$ cat src/rtl/sequenciador_regras_ativas_pkg.sv
// Shared definitions for the active-rule sequencer.
// The inference unit uses the same rule-index function.
package sequenciador_regras_ativas_pkg;

  localparam int N_CONJ_PAD  = 3;
  localparam int W_REGRA_PAD = 4;

  typedef enum logic [2:0] {
    IDLE  = 3'd0,
    LIMPA = 3'd1,
    EMITE = 3'd2,
    FIM   = 3'd3
  } estado_t;

  function automatic int indice_regra(
    input int n_conj,
    input int i,
    input int j
  );
    return n_conj * i + j;
  endfunction

endpackage

$ cat src/rtl/sequenciador_regras_ativas_codificador.sv
// Lowest-set-bit encoder over the pending-rule vector.
// The lowest index wins, so rules come out in ascending order.
module codificador_prioridade_regras #(
  parameter int N_BITS = 9,
  parameter int W      = 4
) (
  input  logic [N_BITS-1:0] bits,
  output logic [W-1:0]      indice,
  output logic              algum
);

  always_comb begin
    indice = '0;
    for (int k = N_BITS - 1; k >= 0; k--) begin
      if (bits[k]) indice = W'(k);
    end
  end

  assign algum = |bits;

endmodule

$ cat src/rtl/sequenciador_regras_ativas.sv
// Walks only the active rules, one per handshake,
// with a clear pulse before and an end pulse after each pass.
module sequenciador_regras_ativas
  import sequenciador_regras_ativas_pkg::*;
#(
  parameter int N_CONJ  = N_CONJ_PAD,
  parameter int W_REGRA = W_REGRA_PAD
) (
  input  logic                clk,
  input  logic                rst,
  input  logic                EN_REGRAS,
  input  logic [2*N_CONJ-1:0] FOU_ativo,
  input  logic                regra_pronta,
  output logic [W_REGRA-1:0]  Sequencia_regras,
  output logic                regra_valida,
  output logic                Reset_Inf,
  output logic                fim,
  output logic                ocupado,
  output logic [W_REGRA-1:0]  num_regras,
  output logic [2:0]          estado
);

  localparam int N_REGRAS = N_CONJ * N_CONJ;
  localparam logic [W_REGRA-1:0] MAX_REGRAS =
    W_REGRA'(N_REGRAS);

  if ((2 ** W_REGRA) < N_REGRAS) begin : g_param_ilegal
    $error("W_REGRA too narrow for N_CONJ*N_CONJ rules");
  end

  estado_t               estado_q, estado_d;
  logic [N_REGRAS-1:0]   pend_q, pend_d;
  logic [N_REGRAS-1:0]   pend_novo, um_quente;
  logic [W_REGRA-1:0]    idx, num_q;
  logic                  algum, transf;

  codificador_prioridade_regras #(
    .N_BITS (N_REGRAS),
    .W      (W_REGRA)
  ) u_codificador (
    .bits   (pend_q),
    .indice (idx),
    .algum  (algum)
  );

  always_comb begin
    pend_novo = '0;
    for (int i = 0; i < N_CONJ; i++) begin
      for (int j = 0; j < N_CONJ; j++) begin
        pend_novo[indice_regra(N_CONJ, i, j)] =
          FOU_ativo[i] & FOU_ativo[N_CONJ+j];
      end
    end
  end

  assign um_quente = N_REGRAS'(1) << idx;
  assign transf    = (estado_q == EMITE) & regra_pronta;

  always_comb begin
    estado_d = estado_q;
    pend_d   = pend_q;
    case (estado_q)
      IDLE: begin
        if (EN_REGRAS) begin
          pend_d   = pend_novo;
          estado_d = LIMPA;
        end
      end
      LIMPA: estado_d = algum ? EMITE : FIM;
      EMITE: begin
        if (transf) begin
          pend_d = pend_q & ~um_quente;
          if (pend_d == '0) estado_d = FIM;
        end
      end
      FIM: estado_d = IDLE;
      default: begin
        estado_d = IDLE;
        pend_d   = '0;
      end
    endcase
  end

  always_ff @(posedge clk or negedge rst) begin
    if (!rst) begin
      estado_q <= IDLE;
      pend_q   <= '0;
      num_q    <= '0;
    end else begin
      estado_q <= estado_d;
      pend_q   <= pend_d;
      if ((estado_q == IDLE) && EN_REGRAS) begin
        num_q <= '0;
      end else if (transf && (num_q < MAX_REGRAS)) begin
        num_q <= num_q + 1'b1;
      end
    end
  end

  assign regra_valida     = (estado_q == EMITE);
  assign Sequencia_regras = regra_valida ? idx : '0;
  assign Reset_Inf        = (estado_q == LIMPA);
  assign fim              = (estado_q == FIM);
  assign ocupado          = (estado_q != IDLE);
  assign num_regras       = num_q;
  assign estado           = estado_q;

endmodule

$ cat config.mk
export PLATFORM = ihp-sg13g2
export DESIGN_NAME = sequenciador_regras_ativas
export DESIGN_NICKNAME = d
export VERILOG_FILES = /design/src/rtl/sequenciador_regras_ativas_pkg.sv /design/src/rtl/sequenciador_regras_ativas_codificador.sv /design/src/rtl/sequenciador_regras_ativas.sv
export SDC_FILE = /design/constraint.sdc
export NUM_CORES = 1
export LEC_CHECK = 0
export ABC_AREA = 1
export BUFFER_PORTS_ARGS = -buffer_cell sg13g2_buf_2
export CORE_AREA = 24 24 87 90
export CTS_CLUSTER_SIZE = 8
export DETAILED_ROUTE_END_ITERATION = 8
export DIE_AREA = 0 0 111 114
export PLACE_DENSITY_LB_ADDON = 0.1
export SLEW_MARGIN = 20
export SYNTH_ARGS = -nofsm -noshare
export SYNTH_HDL_FRONTEND = slang
export SYNTH_SLANG_ARGS = --single-unit
$ cat constraint.sdc
create_clock -name clk -period 2.5 [get_ports clk]
set_clock_uncertainty 0.1 [all_clocks]
set_input_delay 0.75 -clock clk [delete_from_list [all_inputs] [get_ports clk]]
set_output_delay 0.75 -clock clk [all_outputs]
set_load 0.1 [all_outputs]
Word level (Yosys, flattened, before mapping):

Cells that the tools add are included.

* add/sub/neg operators: 1
* multiply operators: 0
* divide/modulo/power cells: 0
* order comparisons: 1
* equal/unequal tests: 6
* shift-type cells: 1
* mux-type cells: 20
* bitwise logic cells: 13
* reduce and logical (&&, ||, !) cells: 10

Operators by type and width (number)
* $mux W4: 12
* $pmux W9 S3: 1
* $mux W9: 2
* $and A1 B1 Y1: 10
* $and A9 B9 Y9: 1
* $logic_not A9 Y1: 1
* $mux W3: 3
* $not A9 Y9: 1
* $pmux W3 S3: 1
* $reduce_or A9 Y1: 1
* $shl A1 B4 Y9 const A: 1
* $eq A3 B2 Y1 const B: 2
* $reduce_and A3 Y1: 2
* $add A4 B1 Y4 const B: 1
* $lt A4 B4 Y1 const B: 1
* $ne A2 B1 Y1 const B: 2
* $eq A3 B1 Y1 const B: 1
* $logic_not A3 Y1: 1
* $reduce_bool A3 Y1: 1
* $logic_and A1 B1 Y1: 2
* $ne A2 B2 Y1 const B: 1
* $reduce_bool A2 Y1: 1
* $reduce_or A2 Y1: 1
* $mux W1: 1
* $not A1 Y1: 1

* flip-flop bits (word level): 16
* latch bits: 0
* memory bits (writable): 0
* memory bits (read-only): 0
* bits of input ports: 10
* output and inout port bits: 15
* memories kept: 0

Longest topological paths before layout:

Gate-level depths: netlist (run 1).

* depth after elaboration: 16
* mapped depth: 12
* depth with buffers taken out: 12

Cells and area by module:

Synthesis (run 1) repeated with hierarchy kept, for this count alone.

* cells, all modules: 169
* area, all modules: 1914.0 um^2

By module, submodules not included
* sequenciador_regras_ativas: instances 1, cells an instance 144, area an instance 1723.5 um^2, seq. area each 734.8 um^2
* codificador_prioridade_regras: instances 1, cells an instance 25, area an instance 190.5 um^2, seq. area each 0.0 um^2

Worst setup path before layout (run 1):

No wires, ideal clock.

* kind: reg2out
* start point: register estado_q[1], in the netlist estado[1]
* end point: output port Sequencia_regras[2]
* arrival: 1692 ps
* data required time: 1650 ps
* slack: -42 ps
* cell stages (with the launch flop): 3
* cell sequence: dfrbpq_1 nand2_2 nor3_1

* cells in the longest elaborated chain, start to end: 2

RTL lines
* start: declaration: line sequenciador_regras_ativas.sv:31 `estado_t estado_q, estado_d;`
* start signal: assignment: line sequenciador_regras_ativas.sv:90 `estado_q <= estado_d;`
* $eq A3 B2 Y1: line sequenciador_regras_ativas.sv:100 `assign regra_valida = (estado_q == EMITE);`
* $mux W4: line sequenciador_regras_ativas.sv:101 `assign Sequencia_regras = regra_valida ? idx : '0;`
* end: declaration: line sequenciador_regras_ativas.sv:14 `output logic [W_REGRA-1:0] Sequencia_regras,`

Every way passes these cells.

Worst setup path in the final report (run 1):

* start point: register estado_q[1], in the netlist estado[1]
* end point: output port Sequencia_regras[0]

The elaborated chain is that of the path after synthesis.

==> flow_summary.ini, run 1 <==
[cells_and_area]
fill_cells = 248
final_layout_size_suffix_gt1_frac = 0.274
nets = 179
layout_commonest_cell = buf_2
seqCellArea_um2 = 735
antenna_cells = 0
mostFrequentLayoutCells = 28 x buf_2, 21 x nand2_1, 20 x inv_1, 15 x dfrbpq_1, 13 x nor2_1
final_cell_area_um2 = 2060
multi_input_area_um2 = 889
utilization = 0.541
areaGrowthSynthToFinish_pct = 15.7
stdcell_count = 168

[routing]
ant_nets = 0
drt-pass1-iter-count = 4
routed_wl_mm = 3.72
drc = 0
route.layer.metal2.wl_mm = 2.02
drtIter0Drc = 94
routed-via-count = 931
avgRoutedWirePerCell_um = 22.1
wl_metal3_mm = 1.62
vias_per_cell = 5.54
wl_metal4_um = 73

[power_and_ir_drop]
swShare = 0.508
p_leak_nw = 113
ir_drop_uv = 5440
power_mw = 1.53
power.switching_mw = 0.779
power_frac_seq = 0.355
p_clk_frac = 0.063
combPwrFrac = 0.582
powerDensity_nw_per_um2 = 746
cellInternalPower_mw = 0.754

[worst_setup_path]
startpoint_type = flip-flop
r2r_setup_slack_ps = 1070
timing.rr.start = estado[1]$_DFFE_PN0P_
cp_data_arrival_time_ps = 1190
rr_worst_depth = 8
rr_endpoint = pend_q[4]$_DFFE_PN0P_
required_ps = 1650
worstSetupEndpointType = primary output
critPathKind = flip-flop to primary output
crit_fanout = 8

[timing]
fin_hold_ws_ps = 223
drv_fanout = 0
tightest_slew_ps = 227
fin_tns_setup_ps = 0
fin_crit_sh = 0.814
slew_headroom = 0.909
rsz0062_at_grt = no
setup_ws_ps = 464
hold_viol = 0
period_minus_slack_ps = 2040
fmax_mhz = 491
slew_viol_final = 0
setup_violations = 0

[yosys]
netlist_area_um2 = 1780
yosysWarningCount = 1
postSynthCellCount = 137
syn_nets = 147
avgSynthCellArea_um2 = 13.0
synth_seq_cells = 15
ys_seq_area_frac = 0.414
synth.distinct_cells = 27

[global_routing]
grt_first_pass_wirelength_mm = 5.95
overflow = 0
grt_pass1_vias = 960
grt_start_max_net_pins = 9
grt_antenna_before_repair = 0
track_usage = 0.0445

[die]
dieArea_um2 = 12700
die_w_um = 111
coreArea_um2 = 3800
nWellTaps = 0
start_util = 0.467
die_h_um = 114
rows = 16
top_level_ports = 25

[clock_network]
cts.sinks = 15
numCtsBuffers = 5
clkLatencyLatePin_ps = 180
postCtsSetupBuffers = 0
clock_path_buffers = 2
cts_resized = 0
htree_levels = 2
cts_hold_buf = 0
path_clk_slew_ps = 50
root_buffer = buf_2
cts_tree = built

[hold_path]
holdPathEnd = pend_q[5]$_DFFE_PN0P_
worstHoldStart = pend_q[5]$_DFFE_PN0P_
hp-class = flip-flop to flip-flop
hold-path-cell-count = 2

[placement]
io_buffers = 23
dpl.cell_count = 162
placedInstanceArea_um2 = 2000
gp_congestion = 0.511
dpl_worst_slack_ps = 664
hpwlAfterDp_mm = 3.12

[run]
drv_cap = 0

[outcome]
status = completed
-- worst max-delay path: stages, from the launching register on --
cell	delay, ps
dfrbpq_1	250
nand2_2	170
inv_4	40
buf_1	160
and3_1	160
buf_2	210
-- synthesized netlist by cell type --
library cell	number	area (um2)
and3_1	1	12.7
nand2b_1	2	18.1
tielo	1	7.26
nand2_2	3	32.7
nor2_1	13	94.3
inv_2	3	21.8
a221oi_1	2	29.0
nor2b_2	1	12.7
nand3_1	7	63.5
nand4_1	1	10.9
buf_1	1	7.26
a22oi_1	5	54.2
nor4_1	1	10.9
inv_1	19	103
nor3_1	4	36.3
a21oi_2	2	29.0
nand2_1	21	152
a21o_1	2	25.4
nor3_2	1	16.3
nor2_2	6	65.3
dfrbpq_1	15	735
and2_1	1	9.07
nor2b_1	7	63.5
o21ai_1	6	54.4
a21oi_1	10	90.7
buf_2	1	9.07
inv_4	1	10.9
-- metal layers --
layer   vias to the layer above  share of wire  track usage
Metal5                        -              0            0
Metal4                        0          0.020            0
Metal3                       15           0.44       0.0679
Metal2                      400           0.54        0.116
Metal1                      516              -            -
-- power by group through the flow --
stage               Clock [mW]  Sequential, mW  Combinational [mW]
floorplan                    0           0.686               0.569
global placement             0           0.547               0.896
detailed placement           0           0.549               0.898
CTS                     0.0974           0.544               0.902
global route             0.110           0.553               0.976
finish                  0.0967           0.544               0.892
-- logic make-up after synthesis --
kind of cell | count (synthesis) | synth area share
compound gates | 27 | 0.159
buf+inv | 25 | 0.0858
flops | 15 | 0.414
other cells | 1 | 0.00409
simple gates | 69 | 0.337
-- area by class of cell --
class	count	share of cell area
repair buffers	27	0.116
flip-flops and latches	15	0.357
clock buffers	5	0.0221
clock inverters	1	0.00265
multi-input cells	96	0.432
inverters	23	0.0662
tie cells	1	0.00353
-- state kept, by name, indices dropped and copies added (netlist names) --
register	count
num_regras	4
estado	2
pend_q	9
-- worst max-delay path by stage --
stage | startpoint | to | slack [ps]
global placement | estado[1]$_DFFE_PN0P_ | Sequencia_regras[0] | 710
finish | estado[1]$_DFFE_PN0P_ | Sequencia_regras[0] | 460
global route | estado[1]$_DFFE_PN0P_ | Sequencia_regras[0] | 360
detailed placement | estado[1]$_DFFE_PN0P_ | Sequencia_regras[0] | 660
floorplan | estado[1]$_DFFE_PN0P_ | Sequencia_regras[1] | 270
CTS | estado[1]$_DFFE_PN0P_ | Sequencia_regras[0] | 440
(Power assumes the default switching activity.)
==> run 2: changes to the inputs <==
ABC_AREA = 0   (was 1)
clock period = 1.9 ns   (was 2.5 ns; I/O delays follow)
==> run 2 against run 1 <==
  * Clock-buffer cell count did not move
  * Cell area fell by 2.0%
  * Area after synthesis fell by 1.4%
  * Flip-flop and latch count unchanged
  * First-iteration DRC count rose by 38%
  * Sequential power is 39% higher
  * Worst hold slack about the same
  * Setup slack got worse by 340 ps
  * Critical path type unchanged
==> flow_summary.ini, run 2 <==
[outcome]
status = completed

[routing]
avgRoutedWirePerCell_um = 24.3
routed-via-count = 997
routed_wl_mm = 3.79
ant_nets = 0
drc = 0
drtIter0Drc = 130
vias_per_cell = 6.39
drt-pass1-iter-count = 4

[clock_network]
cts_tree = built
root_buffer = buf_2
path_clk_slew_ps = 50
clock_path_buffers = 2
cts_hold_buf = 0
clkLatencyLatePin_ps = 190
cts_resized = 0
htree_levels = 2
numCtsBuffers = 5
cts.sinks = 15

[timing]
tightest_slew_ps = 233
rsz0062_at_grt = no
fin_crit_sh = 0.935
slew_viol_final = 0
drv_fanout = 0
period_minus_slack_ps = 1780
fin_tns_setup_ps = 0
setup_violations = 0
fmax_mhz = 563
slew_headroom = 0.907
hold_viol = 0

[yosys]
ys_seq_area_frac = 0.420
synth_seq_cells = 15
syn_nets = 134
ys_top_cells_by_count = 22 x o21ai_1, 15 x dfrbpq_1, 12 x nand2_1, 12 x nor2_1, 11 x inv_1
synth.top_cells.by_area = dfrbpq_1 42%, o21ai_1 11%, nand2_1 5.0%, nor2_1 5.0%, a21oi_1 4.7%
synth_flop_cell = dfrbpq_1
postSynthCellCount = 124
synth_area_leader_cell = dfrbpq_1
yosysMostFrequentCell = o21ai_1
synth.distinct_cells = 27
avgSynthCellArea_um2 = 14.1
yosysWarningCount = 1
synth.top_cell.area_share = 0.420
netlist_area_um2 = 1750

[cells_and_area]
areaGrowthSynthToFinish_pct = 15.0
final_layout_size_suffix_gt1_frac = 0.250
regMostFlops = pend_q
antenna_cells = 0
layout_commonest_cell = buf_2
seqCellArea_um2 = 738
fill_cells = 243
nets = 167
multi_input_area_um2 = 876
mostFrequentLayoutCells = 29 x buf_2, 22 x o21ai_1, 13 x dfrbpq_1, 12 x nor2_1, 12 x nand2_1
largest_reg_flops = 9

[global_routing]
grt_pass1_vias = 997
use_metal3 = 0.0756
grt_antenna_before_repair = 0
grt_first_pass_wirelength_mm = 6.05
grt_start_max_net_pins = 9
top_usage_layer = Metal2
use_metal2 = 0.103
track_usage = 0.0437
grtUsagemetal4 = 0
overflow = 0

[worst_setup_path]
startpoint_type = flip-flop
worstSetupEndpointType = primary output
crit_slowest_cell = dfrbpq_1
timing.rr.start = pend_q[3]$_DFFE_PN0P_
slowest_delay_ps = 250
cp-startpoint = pend_q[7]$_DFFE_PN0P_
path_cells = nand2b_1 -> a21oi_1 -> nor2_1 -> o21ai_1 -> and3_1 -> buf_2
crit_fanout = 5
critPathKind = flip-flop to primary output
required_ps = 1230
cp_data_arrival_time_ps = 1110

[power_and_ir_drop]
power_mw = 2.13
powerDensity_nw_per_um2 = 1060
p_leak_nw = 116
ir_drop_uv = 17900

[hold_path]
worstHoldStart = pend_q[8]$_DFFE_PN0P_
hp-class = flip-flop to flip-flop

[placement]
gp_congestion = 0.503
hpwlAfterDp_mm = 3.01
io_buffers = 23

[die]
coreArea_um2 = 3800
start_util = 0.460
nWellTaps = 0
top_level_ports = 25
die_w_um = 111
rows = 16
dieArea_um2 = 12700
die_h_um = 114

[run]
drv_cap = 0
[run 2: changes by cell type after synthesis, sizes merged, moves of 6 or more]
cell | before | now
nor2 | 19 | 13
nand2 | 24 | 12
o21ai | 6 | 22
nor2b | 8 | 1
inv | 23 | 11
[run 2: final timing paths]
| path | cells after the start | to | slack [ps] |
|---|---|---|---|
| max | 6 | Sequencia_regras[0] | 120 |
| min | 2 | pend_q[8]$_DFFE_PN0P_ | 220 |
| max reg2reg | 6 | estado[0]$_DFFE_PN0P_ | 730 |
| min reg2reg | 2 | pend_q[8]$_DFFE_PN0P_ | 220 |
| max in group asynchronous | 2 | pend_q[3]$_DFFE_PN0P_ | 860 |
| min in group asynchronous | 1 | num_regras[2]$_DFFE_PN0P_ | 530 |
[run 2: kinds of logic after synthesis]
logic type | share of synthesized area
other cells | 0.00415
flops | 0.420
compound gates | 0.224
buf+inv | 0.0839
simple gates | 0.268
[run 2: layout make-up]
cell class | instances | share of cell area
Clock inverter | 1 | 0.00270
Multi-Input combinational cell | 91 | 0.435
Clock buffer | 5 | 0.0225
Sequential cell | 15 | 0.367
Timing Repair Buffer | 32 | 0.137
Inverter | 11 | 0.0324
Tie cell | 1 | 0.00360
[run 2: critical path, delay by kind of cell (launching register included)]
family                 cells  cell delay, ps
flip-flops                 1             250
AND/OR/NAND/NOR            3             270
buffers and inverters      1             210
AO/OA/AOI/OAI              2             170
[run 2: stage by stage]
stage	util	cells	hold slack (ps)	area, um2	setup slack [ps]
floorplan	-	124	183	1770	98.0
global placement	0.510	147	204	1940	305
detailed placement	0.510	147	211	1940	283
CTS	0.524	153	225	1990	67.8
global route	0.530	156	252	2010	17.1
finish	0.530	156	223	2010	123
[run 2: where the power goes]
part | total [mW] | internal [mW] | switching, mW
registers | 0.754 | 0.633 | 0.121
logic | 1.25 | 0.341 | 0.908
clock network | 0.129 | 0.0536 | 0.0748
total | 2.13 | 1.03 | 1.10
[run 2: metal layers]
layer,routed length [um],part of all wire
Metal2,1800,0.47
Metal3,1880,0.50
Metal4,117,0.031
Metal5,0,0
[run 2: what timing repair did]
action,in CTS,in global routing
setup buffers,0,3
setup endpoints to repair,0,1
endpoints found under the hold margin,0,0
